## config.mk

```make
export PLATFORM = ihp-sg13g2
export DESIGN_NAME = memory_dumper
export DESIGN_NICKNAME = d
export VERILOG_FILES = /design/src/rtl/memory_dumper_pkg.sv /design/src/rtl/memory_dumper_balanced_ternary_incrementer.sv /design/src/rtl/memory_dumper.sv
export SDC_FILE = /design/constraint.sdc
export NUM_CORES = 1
export LEC_CHECK = 0
export BUFFER_PORTS_ARGS = -buffer_cell sg13g2_buf_2
export CORE_MARGIN = 20
export CORE_UTILIZATION = 40
export CTS_CLUSTER_DIAMETER = 200
export CTS_CLUSTER_SIZE = 4
export DETAILED_ROUTE_END_ITERATION = 10
export PLACE_DENSITY = 0.67
export SYNTH_ARGS = -nofsm -noshare
export SYNTH_HDL_FRONTEND = slang
export SYNTH_SLANG_ARGS = --single-unit
```

## constraint.sdc

```tcl
create_clock -name clock -period 3 [get_ports clock]
set_clock_uncertainty 0.15 [all_clocks]
set_input_delay 0 -clock clock [delete_from_list [all_inputs] [get_ports clock]]
set_output_delay 0 -clock clock [all_outputs]
set_load 0.01 [all_outputs]
```

## src/rtl/memory_dumper_pkg.sv

```systemverilog
// Shared constants, trit codes and FSM states for the ternary memory dumper.
// The conversion helpers are reusable by any block that decodes balanced-ternary words.
package memory_dumper_pkg;

  localparam int DUMP_TRITS   = 9;
  localparam int DUMP_WORD_W  = 2 * DUMP_TRITS;
  localparam int DUMP_COUNT_W = 10;
  localparam int DUMP_OUT_W   = 16;

  // Trit codes; 2'b11 is not a legal trit.
  localparam logic [1:0] TRIT_NEG  = 2'b10;
  localparam logic [1:0] TRIT_ZERO = 2'b00;
  localparam logic [1:0] TRIT_POS  = 2'b01;

  typedef enum logic [2:0] {
    S_IDLE,
    S_READ,
    S_WAIT,
    S_CONVERT,
    S_PRESENT,
    S_FINISH
  } state_t;

  function automatic logic signed [1:0] trit_value(input logic [1:0] code);
    case (code)
      TRIT_NEG: trit_value = -2'sd1;
      TRIT_POS: trit_value = 2'sd1;
      default:  trit_value = 2'sd0;
    endcase
  endfunction

  function automatic logic trit_valid(input logic [1:0] code);
    trit_valid = (code == TRIT_NEG) || (code == TRIT_ZERO) || (code == TRIT_POS);
  endfunction

endpackage

```

## src/rtl/memory_dumper_balanced_ternary_incrementer.sv

```systemverilog
// Combinational balanced-ternary +1 with ripple carry; carry out of the top trit is dropped.
// Also intended for the CPU program counter.
module balanced_ternary_incrementer
  import memory_dumper_pkg::*;
#(
  parameter int TRITS = DUMP_TRITS
) (
  input  logic [2*TRITS-1:0] value,
  output logic [2*TRITS-1:0] incremented
);

  logic carry;

  always_comb begin
    // NOTE: every variable gets a default before any branch so no latch is inferred.
    incremented = value;
    carry       = 1'b1;
    for (int i = 0; i < TRITS; i++) begin
      if (carry) begin
        case (value[2*i +: 2])
          TRIT_NEG: begin incremented[2*i +: 2] = TRIT_ZERO; carry = 1'b0; end
          TRIT_POS: begin incremented[2*i +: 2] = TRIT_NEG;  carry = 1'b1; end
          default:  begin incremented[2*i +: 2] = TRIT_POS;  carry = 1'b0; end
        endcase
      end
    end
  end

endmodule

```

## src/rtl/memory_dumper.sv

```systemverilog
// Reads a block of ternary words, converts each to signed binary and streams it out
// over valid/ready together with its source address.
module memory_dumper
  import memory_dumper_pkg::*;
#(
  parameter int TRITS   = DUMP_TRITS,
  parameter int COUNT_W = DUMP_COUNT_W,
  parameter int OUT_W   = DUMP_OUT_W
) (
  input  logic                    clock,
  input  logic                    reset,
  input  logic                    start,
  input  logic [2*TRITS-1:0]      start_addr,
  input  logic [COUNT_W-1:0]      word_count,
  output logic                    busy,
  output logic                    done,
  output logic                    trit_error,
  output logic                    mem_read,
  output logic [2*TRITS-1:0]      mem_address,
  input  logic [2*TRITS-1:0]      mem_read_data,
  output logic                    out_valid,
  input  logic                    out_ready,
  output logic signed [OUT_W-1:0] out_data,
  output logic [2*TRITS-1:0]      out_addr,
  output logic                    out_last
);

  localparam int IDX_W = $clog2(TRITS);

  state_t                    state;
  logic [2*TRITS-1:0]        addr;
  logic [2*TRITS-1:0]        addr_next;
  logic [2*TRITS-1:0]        word;
  logic signed [OUT_W-1:0]   acc;
  logic signed [OUT_W-1:0]   acc_next;
  logic [COUNT_W-1:0]        remaining;
  logic [IDX_W-1:0]          trit_idx;
  logic [1:0]                cur_code;
  logic signed [1:0]         cur_value;

  balanced_ternary_incrementer #(.TRITS(TRITS)) u_inc (
    .value       (addr),
    .incremented (addr_next)
  );

  // Horner step, most significant trit first: acc*3 + t.
  assign cur_code  = word[{trit_idx, 1'b0} +: 2];
  assign cur_value = trit_value(cur_code);
  assign acc_next  = (acc <<< 1) + acc + $signed({{(OUT_W-2){cur_value[1]}}, cur_value});

  assign mem_address = addr;
  assign out_addr    = addr;
  assign out_data    = acc;

  always_ff @(posedge clock or posedge reset) begin
    if (reset) begin
      state      <= S_IDLE;
      addr       <= '0;
      word       <= '0;
      acc        <= '0;
      remaining  <= '0;
      trit_idx   <= '0;
      busy       <= 1'b0;
      done       <= 1'b0;
      trit_error <= 1'b0;
      mem_read   <= 1'b0;
      out_valid  <= 1'b0;
      out_last   <= 1'b0;
    end else begin
      // NOTE: state registers use non-blocking assignments so every update sees pre-edge values.
      case (state)
        S_IDLE: begin
          if (start) begin
            addr       <= start_addr;
            remaining  <= word_count;
            trit_error <= 1'b0;
            busy       <= 1'b1;
            if (word_count == '0) begin
              state <= S_FINISH;
              done  <= 1'b1;
            end else begin
              state    <= S_READ;
              mem_read <= 1'b1;
            end
          end
        end
        S_READ: begin
          mem_read <= 1'b0;
          state    <= S_WAIT;
        end
        S_WAIT: begin
          word     <= mem_read_data;
          acc      <= '0;
          trit_idx <= IDX_W'(TRITS - 1);
          state    <= S_CONVERT;
        end
        S_CONVERT: begin
          acc      <= acc_next;
          trit_idx <= trit_idx - 1'b1;
          if (!trit_valid(cur_code)) trit_error <= 1'b1;
          if (trit_idx == '0) begin
            state     <= S_PRESENT;
            out_valid <= 1'b1;
            out_last  <= (remaining == COUNT_W'(1));
          end
        end
        S_PRESENT: begin
          if (out_ready) begin
            out_valid <= 1'b0;
            out_last  <= 1'b0;
            remaining <= remaining - 1'b1;
            addr      <= addr_next;
            if (remaining == COUNT_W'(1)) begin
              state <= S_FINISH;
              done  <= 1'b1;
            end else begin
              state    <= S_READ;
              mem_read <= 1'b1;
            end
          end
        end
        S_FINISH: begin
          done  <= 1'b0;
          busy  <= 1'b0;
          state <= S_IDLE;
        end
        default: state <= S_IDLE;
      endcase
    end
  end

endmodule

```

# Word-level counts from Yosys, hierarchy flattened
# Cells that the tools add are included.
[classes]
n_addsub = 4
eq_ne = 42
n_shift = 1
mux = 67
reduce_logical = 28
[ops]
columns = ["operator", "n"]
rows = [
  ["2-bit one-hot mux with 2 select lines", 10],
  ["18-bit two-way mux", 2],
  ["18-bit one-hot mux with 2 select lines", 1],
  ["16-bit one-hot mux with 2 select lines", 1],
  ["4-bit AND reduction", 8],
  ["1-bit two-way mux", 29],
  ["2-bit by 1-bit == test with 1-bit output (second input constant)", 10],
  ["2-bit == test (second input constant)", 10],
  ["10-bit two-way mux", 2],
  ["10-bit one-hot mux with 2 select lines", 1],
  ["18-bit by 6-bit indexed part select with 2-bit output", 1],
  ["16-bit adder", 1],
  ["16-bit by 2-bit adder with 16-bit output", 1],
  ["2-bit two-way mux", 8],
  ["2-bit by 1-bit != test with 1-bit output (second input constant)", 8],
  ["2-bit != test (second input constant)", 8],
  ["3-bit two-way mux", 5],
  ["3-bit one-hot mux with 5 select lines", 1],
  ["3-bit AND reduction", 4],
  ["10-bit by 1-bit == test with 1-bit output (second input constant)", 1],
  ["10-bit logical NOT", 1],
  ["5-bit AND reduction", 2],
  ["2-bit nonzero test", 5],
  ["10-bit by 1-bit subtractor with 10-bit output (second input constant)", 1],
  ["other kinds (13)", 21],
]
[word_totals]
regBits = 75
inputBits = 50
out_inout_bits = 58
elab_cells = 162

# Logic depth before layout (Yosys ltp)
# Gate-level depths: netlist of the first run.
[logic_depth]
ltp_word = 12
ltp_mapped = 15
depth_no_buf = 11

# Modules after synthesis
# A second synthesis of the first run with hierarchy kept.
[hier_totals]
hier_cells = 816
area_unflattened_um2 = 10840.1
[modules_own_cells]
columns = ["mod", "n_inst", "cells_each", "area_each_um2", "seq_area_each_um2"]
rows = [
  ["memory_dumper", 1, 764, 10295.8, 3674.2],
  ["balanced_ternary_incrementer", 1, 52, 544.3, 0.0],
]

# Least setup slack after synthesis of the first run
# Ideal clock, no wire load.
[synth_timing]
kind = "flip-flop to flip-flop"
start = "register trit_idx[2]"
end = "register acc[15], in the netlist out_data[15]"
setup_ps = 125
arrival_time_ps = 1978
required_ps = 2725
path_slack_ps = 746
stages_incl_launch_ff = 15
n_path_buf = 3
period_less_slack_ps = 2254
path_cell_list = "dfrbpq_1 -> buf_8 -> mux2_1 -> mux4_1 -> a21o_1 -> buf_2 -> buf_4 -> and4_1 -> or3_1 -> nor3_2 -> a221oi_1 -> nor4_2 -> and4_1 -> or3_1 -> nand3_1"
[synth_via]
elab_chain_len = 5
elab_cells_between_ends = 6
cone_classes = "1 x add/sub; 2 x eq/ne; 1 x shift; 2 x mux"
[synth_rtl]
columns = ["element", "line_no", "text"]
rows = [
  ["start, declared", "memory_dumper.sv:37", "logic [IDX_W-1:0] trit_idx;"],
  ["start signal, assigned", "memory_dumper.sv:94", "trit_idx <= IDX_W'(TRITS - 1);"],
  ["start signal, assigned", "memory_dumper.sv:99", "trit_idx <= trit_idx - 1'b1;"],
  ["18-bit by 6-bit indexed part select with 2-bit output (*)", "memory_dumper.sv:47", "assign cur_code = word[{trit_idx, 1'b0} +: 2];"],
  ["2-bit by 1-bit == test with 1-bit output / 2-bit == test (equally long branches)", "memory_dumper_pkg.sv:25", "case (code)"],
  ["2-bit one-hot mux with 2 select lines (*)", "memory_dumper_pkg.sv:25", ""],
  ["16-bit by 2-bit adder with 16-bit output (*)", "memory_dumper.sv:49", "assign acc_next = (acc <<< 1) + acc + $signed({{(OUT_W-2){cur_value[1]}}, cur_value});"],
  ["16-bit one-hot mux with 2 select lines (*)", "memory_dumper.sv:71", "case (state)"],
  ["end signal, assigned", "memory_dumper.sv:98", "acc <= acc_next;"],
  ["end, declared", "memory_dumper.sv:34", "logic signed [OUT_W-1:0] acc;"],
]
# Every way passes the cells marked *; elsewhere a longest branch is shown, timed or not.
# A chain may end at the register's enable or synchronous reset.

# Worst setup path in the final report of the first run
[layout_timing]
start = "register trit_idx[2]"
end = "register acc[13], in the netlist out_data[13]"
# Same word-level chain as after synthesis.

==> results of run 1 <==
## per-stage QoR
| stage | std cells | setup WS (ps) | total power [mW] | instance area (µm²) | hold slack [ps] |
|---|---|---|---|---|---|
| floorplan | 670 | 746 | 4.27 | 9390 | -20.8 |
| global placement | 771 | 427 | 4.89 | 10200 | 39.4 |
| detailed placement | 771 | 267 | 4.97 | 10200 | 39.6 |
| CTS | 842 | 244 | 6.18 | 11800 | 80.4 |
| global route | 842 | 30.3 | 6.56 | 11800 | 81.5 |
| finish | 842 | 203 | 6.17 | 11800 | 107 |
## worst paths after layout
| path | from | end | slack (ps) | cells past startpoint |
|---|---|---|---|---|
| setup / recovery | trit_idx[2]$_DFFE_PP0P_ | out_data[13]$_DFFE_PP0P_ | 200 | 14 |
| hold / removal | mem_read_data[12] | word[12]$_DFFE_PP0P_ | 110 | 3 |
| setup reg to reg | trit_idx[2]$_DFFE_PP0P_ | out_data[13]$_DFFE_PP0P_ | 200 | 14 |
| hold reg to reg | done$_DFFE_PP0P_ | done$_DFFE_PP0P_ | 140 | 2 |
| max in group asynchronous | reset | remaining[1]$_DFFE_PP0P_ | 1700 | 6 |
| min in group asynchronous | reset | mem_address[16]$_DFFE_PP0P_ | 250 | 3 |
## layer usage
layer / wire length (µm) / up-vias / share of wire
Metal1: - / 2729 / -
Metal2: 11400 / 2416 / 0.53
Metal3: 9100 / 215 / 0.42
Metal4: 1030 / 2 / 0.048
Metal5: 5 / - / 0.00023
## sequential cells by signal, summed over array words and instances (netlist names)
| register | flops |
|---|---|
| word | 18 |
| trit_error | 1 |
| mem_address | 18 |
| mem_read | 1 |
| state | 3 |
| remaining | 10 |
| busy | 1 |
| out_valid | 1 |
| out_last | 1 |
| trit_idx | 4 |
| out_data | 16 |
| done | 1 |
## worst register-to-register path, stage delays in order (launching register included)
cell,delay (ps)
dfrbpq_1,230
buf_1,150
mux2_1,190
mux4_1,230
a21o_1,210
buf_2,150
a21oi_1,90
or4_1,100
nand4_1,360
buf_1,190
a21oi_2,110
o21ai_1,100
a221oi_1,210
or3_1,150
nand3_1,70
## cell families after synthesis
logic type,share of synthesized area
AO/OA/AOI/OAI,0.196
flip-flops,0.391
XOR/XNOR,0.00464
AND/OR/NAND/NOR,0.245
multiplexers,0.0796
buffers and inverters,0.0831
## final cells by class
cell class                      count  area (µm²)
Fill cell                        1289       10700
Clock inverter                      5        27.2
Timing Repair Buffer              220        2240
Multi-Input combinational cell    490        4940
Sequential cell                    75        3670
Inverter                           35         191
Clock buffer                       17         749
## power by group
part / switching [mW] / internal [mW]
clock network: 0.343 / 0.802
registers: 0.293 / 2.02
logic: 1.52 / 1.20
total: 2.15 / 4.01
## layout by cell type (no fill, tap or decap), types with 3 or more instances in the layout
master,instances
buf_1,63
mux2_1,37
buf_16,16
nand4_1,6
dlygate4sd3_1,49
dfrbpq_1,75
nand3b_1,4
and4_1,3
a21oi_2,3
or2_1,10
a21o_1,17
nand2b_1,11
a21oi_1,65
a22oi_1,17
or3_1,3
nand2_1,79
buf_2,108
and2_1,16
or4_1,4
nand3_1,31
nor2b_1,13
nor3_1,19
nor2_1,50
o21ai_1,70
inv_1,40
nor4_1,8
a221oi_1,12
## repair_timing
action                                  in CTS  in global routing
setup buffers                                0                  0
hold buffers                                49                  0
endpoints found under the setup margin       0                  0
hold endpoints to repair                    57                  0
==> results by group, run 1 <==
Floorplan
  – Rows: 39
  – Core area: around 23000 µm²
  – Die ar.: 37300 µm²
  – Starting Density: 0.417
  – Number of placed I/O pins: 108
  – Die H: 193 µm
  – Tap cell count: 0
  – Die width: slightly below 200 µm

CTS
  – Post-CTS Resized: 0
  – # clock sinks: 75
  – H-tree lvl count: 4
  – Clock-pin transition on the worst setup and hold timing paths: around 30 ps
  – CTS buffer count: 17
  – Clock root cell: buf_8
  – Clock Path Buffers: 2
  – Worst-skew pair later-pin latency: 300 ps
  – TritonCTS clock tree: done

Routing
  – WL final: around 22 mm
  – DRC: 0
  – WL per Instance: roughly 26 µm
  – Iter 0 DRT Violations: between 200 and 300
  – Vias: ~5400
  – DR pass1 iterations: 4
  – Antenna viol nets, final: 0
  – Vias/cell: roughly 6.4

Setup path
  – Crit path largest cell delay: around 360 ps
  – Worst EP arrival: 2810 ps
  – Worst Setup Start Kind: flop
  – Worst EP required: a little over 3000 ps
  – Crit path cell chain: buf_1 > mux2_1 > mux4_1 > a21o_1 > buf_2 > a21oi_1 > or4_1 > nand4_1 > buf_1 > a21oi_2 > o21ai_1 > a221oi_1 > or3_1 > nand3_1
  – Buf/Inv on CP: 3
  – Most common cell on crit path: buf_1
  – CP max FO: 8
  – Slowest CP cell: nand4_1
  – Crit path max-delay family: compound AO/OA/AOI/OAI gates
  – Worst Setup End Kind: flop
  – Crit Path Category: flop to flop

Yosys
  – Dominant cells by area after synthesis: dfrbpq_1 39%, mux2_1 7.2%, o21ai_1 6.8%, a21oi_1 6.3%, nand2_1 6.1%
  – Post-synthesis sequential area ratio: 0.391
  – YS warnings: 1
  – Post-synth top cells: 79 x nand2_1, 75 x dfrbpq_1, 70 x o21ai_1, 65 x a21oi_1, 56 x buf_1
  – Largest area contributor in the netlist: dfrbpq_1
  – Yosys top cell area share: 0.391
  – FF+latch count, synth: 75
  – Gate Count Post-Synth: 670
  – Synth Area per Inst: around 14 µm²
  – Syn_nets: approximately 700
  – Most used flip-flop cell after synthesis: dfrbpq_1
  – Unique masters post-synth: 34
  – Synth Cell Area: 9390 µm²
  – Count leader, synth: nand2_1

STA
  – Max-fanout violation count: 1
  – Final Critical Period: ~2800 ps
  – Slew HR: 0.832
  – RSZ-0062 raised after global routing: false
  – Setup TNS: 0 ps
  – Worst Tran Pin Value: 420 ps
  – Tcrit/Tclk final: 0.932
  – Final setup viols: 0
  – Hold Fails Final Rpt: 0
  – Maximum clock rate: between 300 and 400 MHz
  – Pins over their slew limit: 0

Global routing
  – Overflow after GRT: 0
  – GRT Total Usage: 0.0778
  – Metal4 Usage GRT: 0.00217
  – GRT busiest layer: Metal2
  – Initial antenna violation count: 0
  – GR Layer Usage Metal3: 0.116
  – Vias in the first global route: approximately 5300
  – First-pass GRT wire length: 34.0 mm
  – Pin count of the biggest net entering global routing: 17
  – Metal2 Use GR: 0.203

Run status
  – Failing checks: fanout limit
  – Status: finished with violations

Flow run
  – Maxcap violations: 0

Finish
  – Core Util, Final: 0.525
  – Share of cells above drive strength 1: 0.158
  – Final Net Count: 889
  – N_diodes: 0
  – Layout Area Growth over Synthesis: 25.8%

Placed design
  – Post-DP HPWL: 16.6 mm
  – PortBufs: ~110
  – GPL Wtd Cong: roughly 0.56

Power
  – Lkg Pwr: approximately 750 nW
  – Max VDD drop: between 7 and 8 mV
  – PwrDens: 522 nW/µm²

Min path
  – HP Class: input pin to flop
Note: power is estimated with default switching activity, not from simulation.
==> run 2: changes to the inputs <==
--- a/config.mk
+++ b/config.mk
@@ -12,6 +12,7 @@
 export CTS_CLUSTER_SIZE = 4
 export DETAILED_ROUTE_END_ITERATION = 10
 export PLACE_DENSITY = 0.67
+export RECOVER_POWER = 100
 export SYNTH_ARGS = -nofsm -noshare
 export SYNTH_HDL_FRONTEND = slang
 export SYNTH_SLANG_ARGS = --single-unit
==> constraint.sdc (replaced) <==
create_clock -name clock -period 3 [get_ports clock]
set_clock_uncertainty 0.15 [all_clocks]
set_input_delay 0 -clock clock [delete_from_list [all_inputs] [get_ports clock]]
set_output_delay 0 -clock clock [all_outputs]
set_load 0.005 [all_outputs]
==> results by group, run 2 (synthesized netlist as in run 1, its figures left out) <==
Run status
  – Status: finished with violations
  – Failing checks: fanout limit

Global routing
  – Overflow after GRT: 0
  – Vias in the first global route: 5304
  – GRT Total Usage: 0.0778
  – First-pass GRT wire length: 34.0 mm
  – Initial antenna violation count: 0
  – Pin count of the biggest net entering global routing: 17

Setup path
  – Worst R2R Start: trit_idx[2]$_DFFE_PP0P_
  – CP max FO: 8
  – Worst EP required: between 3000 and 4000 ps
  – Crit path max-delay family: compound AO/OA/AOI/OAI gates
  – Reg2Reg Capture Point: out_data[13]$_DFFE_PP0P_
  – Worst EP arrival: 2810 ps
  – Most common cell on crit path: buf_1
  – Crit Path Category: flop to flop
  – Worst Setup End Kind: flop
  – Origin of the worst setup path: trit_idx[2]$_DFFE_PP0P_
  – Crit path cell chain: buf_1 > mux2_1 > mux4_1 > a21o_1 > buf_2 > a21oi_1 > or4_1 > nand4_1 > buf_1 > a21oi_2 > o21ai_1 > a221oi_1 > or3_1 > nand3_1
  – Buf/Inv on CP: 3
  – Slowest CP cell: nand4_1
  – Reg2reg path depth: 14
  – Worst Setup Start Kind: flop
  – Internal reg-to-reg setup slack: about 210 ps
  – Crit path largest cell delay: approximately 350 ps

Floorplan
  – Rows: 39
  – Tap cell count: 0
  – Die width: approximately 190 µm
  – Number of placed I/O pins: around 110
  – Die ar.: between 30000 and 40000 µm²
  – Starting Density: 0.417
  – Die H: 193 µm
  – Core area: between 20000 and 25000 µm²

STA
  – Final setup viols: 0
  – Setup TNS: 0 ps
  – Worst hold slack: 109 ps
  – RSZ-0062 raised after global routing: false
  – Tcrit/Tclk final: 0.931
  – Worst Tran Pin Value: ~420 ps
  – Hold Fails Final Rpt: 0
  – Pins over their slew limit: 0
  – Max-fanout violation count: 1
  – Maximum clock rate: 358 MHz
  – Slew HR: 0.832
  – Final Critical Period: about 2800 ps

Finish
  – Final non-filler cell total: about 840
  – Most common cell after layout, fill and taps aside: buf_1
  – N_diodes: 0
  – Layout Area Growth over Synthesis: 24.7%
  – Share of cells above drive strength 1: 0.0879
  – Commonest cells after routing, fill and taps aside: 121 x buf_1, 79 x nand2_1, 75 x dfrbpq_1
  – Final Net Count: approximately 890
  – Core Util, Final: 0.520

CTS
  – TritonCTS clock tree: done
  – Setup bufs post-CTS: 0
  – H-tree lvl count: 4
  – Clock Path Buffers: 2
  – Post-CTS Resized: 0
  – Worst-skew pair later-pin latency: about 300 ps
  – Clock-pin transition on the worst setup and hold timing paths: 30 ps
  – CTS buffer count: 17
  – # clock sinks: 75
  – CTS Hold Bufs: 49
  – Clock root cell: buf_8

Routing
  – Iter 0 DRT Violations: 331
  – Vias/cell: approximately 6.3
  – Vias: ~5300
  – WL per Instance: between 20 and 30 µm
  – WL final: roughly 21 mm
  – Antenna viol nets, final: 0
  – DR pass1 iterations: 4
  – DRC: 0

Min path
  – HP Class: input pin to flop
  – Hold_sp: mem_read_data[12]
  – Hold Path Depth: 3
  – Hold EP: word[12]$_DFFE_PP0P_

Placed design
  – GPL Wtd Cong: about 0.56
  – Inst Count DP: between 700 and 800
  – PortBufs: roughly 110
  – Post-DP HPWL: around 17 mm

Power
  – Tot Pwr: between 6 and 7 mW
  – Max VDD drop: 7.07 mV
  – Lkg Pwr: between 700 and 800 nW
  – PwrDens: around 510 nW/µm²

Flow run
  – Maxcap violations: 0
==> run 2: cell types whose count changed in the layout (fill, tap and decap cells not counted) <==
cell,before,now
buf_2,108,50
buf_1,63,121
nor2b_1,13,14
nor2b_2,1,0
==> run 2: worst max path at each step <==
stage,to,slack [ps],cells after the start
floorplan,out_data[15]$_DFFE_PP0P_,750,14
global placement,out_data[15]$_DFFE_PP0P_,430,14
detailed placement,out_data[13]$_DFFE_PP0P_,270,13
CTS,out_data[13]$_DFFE_PP0P_,240,14
global route,out_data[13]$_DFFE_PP0P_,30,14
finish,out_data[13]$_DFFE_PP0P_,210,14
==> run 2: routing by layer <==
| layer | GRT usage | wire length [µm] | vias up | part of all wire |
|---|---|---|---|---|
| Metal1 | - | - | 2728 | - |
| Metal2 | 0.203 | 11200 | 2355 | 0.53 |
| Metal3 | 0.116 | 8990 | 196 | 0.42 |
| Metal4 | 0.00217 | 1120 | 2 | 0.052 |
| Metal5 | 0 | 46 | - | 0.0022 |
==> run 2: layout make-up <==
cell class / count / area (µm²)
Fill cell: 1319 / 10800
Timing Repair Buffer: 220 / 2130
Clock inverter: 5 / 27.2
Inverter: 35 / 191
Sequential cell: 75 / 3670
Multi-Input combinational cell: 490 / 4930
Clock buffer: 17 / 749
==> run 2: metrics by stage <==
| step | instance area, µm² | worst slack, ps |
|---|---|---|
| after floorplan | 9390 | 746 |
| after global placement | 10200 | 427 |
| after detailed placement | 10200 | 267 |
| after CTS | 11800 | 244 |
| after global routing | 11700 | 30.3 |
| final | 11700 | 208 |
==> run 2: power breakdown <==
group | switching, mW | internal, mW
clock network | 0.342 | 0.802
logic | 1.45 | 1.13
registers | 0.289 | 2.02
==> run 2: worst register-to-register path: cells and delay by family, from the launching register on <==
kind	cells	stage delay [ps]
DFF	1	230
muxes	2	420
and+or+nand+nor	4	670
buffers and inverters	3	490
AOI/OAI and AO/OA	5	720
==> run 3: changes to the inputs <==
--- a/config.mk
+++ b/config.mk
@@ -5,14 +5,13 @@
 export SDC_FILE = /design/constraint.sdc
 export NUM_CORES = 1
 export LEC_CHECK = 0
-export BUFFER_PORTS_ARGS = -buffer_cell sg13g2_buf_2
 export CORE_MARGIN = 20
 export CORE_UTILIZATION = 40
 export CTS_CLUSTER_DIAMETER = 200
 export CTS_CLUSTER_SIZE = 4
 export DETAILED_ROUTE_END_ITERATION = 10
-export PLACE_DENSITY = 0.67
-export RECOVER_POWER = 100
+export DONT_BUFFER_PORTS = 1
+export PLACE_DENSITY = 0.61
 export SYNTH_ARGS = -nofsm -noshare
 export SYNTH_HDL_FRONTEND = slang
 export SYNTH_SLANG_ARGS = --single-unit
==> results by group, run 3 (synthesized netlist as in run 1, its figures left out) <==
Run status
  – Status: finished with violations
  – Failing checks: fanout limit

Floorplan
  – Rows: 39
  – Die width: ~190 µm
  – Number of placed I/O pins: approximately 110
  – Tap cell count: 0
  – Die H: roughly 190 µm
  – Starting Density: 0.417
  – Die ar.: 37300 µm²
  – Core area: 22500 µm²

Flow run
  – Maxcap violations: 0

Setup path
  – Origin of the worst setup path: trit_idx[2]$_DFFE_PP0P_
  – Crit path max-delay family: multiplexers
  – Worst EP required: about 3000 ps
  – CP max FO: 8
  – Crit Path Category: flop to flop
  – Crit path cell chain: buf_2 > mux2_1 > mux4_1 > a21o_1 > nor3_1 > or4_1 > nand4_1 > buf_2 > a21oi_1 > a21o_1 > mux2_1 > mux2_1 > o21ai_1
  – Crit path largest cell delay: 380 ps
  – Worst R2R Start: trit_idx[2]$_DFFE_PP0P_
  – Most common cell on crit path: mux2_1
  – Worst Setup Start Kind: flop
  – Worst Setup End Kind: flop
  – Worst EP arrival: between 2000 and 3000 ps
  – Buf/Inv on CP: 2
  – Slowest CP cell: nand4_1

Routing
  – DRC: 0
  – DR pass1 iterations: 5
  – Vias: a little under 5000
  – Metal2 WL: between 10 and 15 mm
  – DR WL Metal3: approximately 8.4 mm
  – Antenna viol nets, final: 0
  – WL Metal4: slightly below 700 µm
  – WL final: between 15 and 20 mm
  – Vias/cell: ~6.6
  – WL per Instance: 27.0 µm
  – Iter 0 DRT Violations: between 200 and 300

STA
  – RSZ-0062 raised after global routing: false
  – Maximum clock rate: around 370 MHz
  – Setup TNS: 0 ps
  – Worst Tran Pin Value: 434 ps
  – Slew HR: 0.827
  – Tcrit/Tclk final: 0.904
  – Hold Fails Final Rpt: 0
  – Max-fanout violation count: 1
  – Final Critical Period: 2710 ps
  – Pins over their slew limit: 0
  – Final setup viols: 0

Power
  – Switching Share: 0.343
  – Logic gate share of total power: 0.406
  – Max VDD drop: 8.75 mV
  – P_sw: a little over 2 mW
  – Clk pwr share: 0.194
  – Lkg Pwr: slightly below 800 nW
  – PwrDens: 539 nW/µm²
  – Share of power burned in registers: 0.400
  – Internal: 3.86 mW

CTS
  – # clock sinks: 75
  – CTS buffer count: 17
  – Post-CTS Resized: 0
  – Clock Path Buffers: 2
  – H-tree lvl count: 4
  – TritonCTS clock tree: done
  – Worst-skew pair later-pin latency: roughly 300 ps
  – Clock-pin transition on the worst setup and hold timing paths: 30 ps
  – Clock root cell: buf_8

Finish
  – Layout Area Growth over Synthesis: 16.2%
  – Post-route design area: 10900 µm²
  – Most common cell after layout, fill and taps aside: nand2_1
  – N_diodes: 0
  – Share of cells above drive strength 1: 0.0365
  – Final Net Count: 786
  – Commonest cells after routing, fill and taps aside: 79 x nand2_1, 75 x dfrbpq_1, 70 x o21ai_1
  – Final non-filler cell total: between 700 and 800

Global routing
  – Initial antenna violation count: 0
  – GRT Total Usage: 0.0727
  – First-pass GRT wire length: 31.2 mm
  – Pin count of the biggest net entering global routing: 17
  – Overflow after GRT: 0
  – Vias in the first global route: about 4800

Placed design
  – Post-DP HPWL: 15.3 mm
  – PortBufs: 0
  – GPL Wtd Cong: about 0.53
  – Inst Count DP: approximately 660
  – Placed cell area: roughly 9000 µm²

Min path
  – HP Class: input pin to flop
  – Hold_sp: mem_read_data[3]
-- run 3: cell types whose count changed in the layout (fill, tap and decap cells not counted), sizes merged --
cell         change
dlygate4sd3      +4
buf            -107
-- run 3: worst paths after layout --
| path | to | cells after the start | slack (ps) |
|---|---|---|---|
| hold / removal | word[3]$_DFFE_PP0P_ | 2 | 40 |
| max in group asynchronous | done$_DFFE_PP0P_ | 5 | 1820 |
| min in group asynchronous | out_last$_DFFE_PP0P_ | 2 | 150 |
| hold reg to reg | remaining[2]$_DFFE_PP0P_ | 2 | 150 |
| setup / recovery | out_data[9]$_DFFE_PP0P_ | 13 | 290 |
| setup reg to reg | out_data[9]$_DFFE_PP0P_ | 13 | 290 |
-- run 3: final cells by class --
class | count | area [µm²]
Fill cell | 1324 | 11600
Multi-Input combinational cell | 490 | 4940
Sequential cell | 75 | 3670
Timing Repair Buffer | 117 | 1330
Clock buffer | 17 | 749
Inverter | 35 | 191
Clock inverter | 5 | 27.2
-- run 3: timing repair --
action | CTS | global route
hold endpoints to repair | 64 | 0
setup buffers | 0 | 0
hold buffers | 53 | 0
-- run 3: layer usage --
metal,part of all wire,vias to the layer above,track usage
Metal1,-,2511,-
Metal2,0.54,2254,0.193
Metal3,0.42,137,0.108
Metal4,0.035,4,0
Metal5,0.00060,-,0
-- run 3: through the flow --
stage	setup WS (ps)	hold WS [ps]	total power, mW	util
after floorplan	746	-20.8	4.21	-
after detailed placement	304	-19.6	4.66	0.412
after global placement	394	-19.3	4.59	0.412
after CTS	284	14.7	5.90	0.485
after global routing	108	14.6	6.28	0.485
final	289	41.4	5.88	0.485
-- run 3: power by group through the flow --
stage               registers, mW  logic, mW  clock network (mW)
floorplan                    2.20       2.01                   0
global placement             2.36       2.23                   0
detailed placement           2.37       2.29                   0
CTS                          2.36       2.37                1.16
global route                 2.42       2.66                1.20
finish                       2.35       2.39                1.14
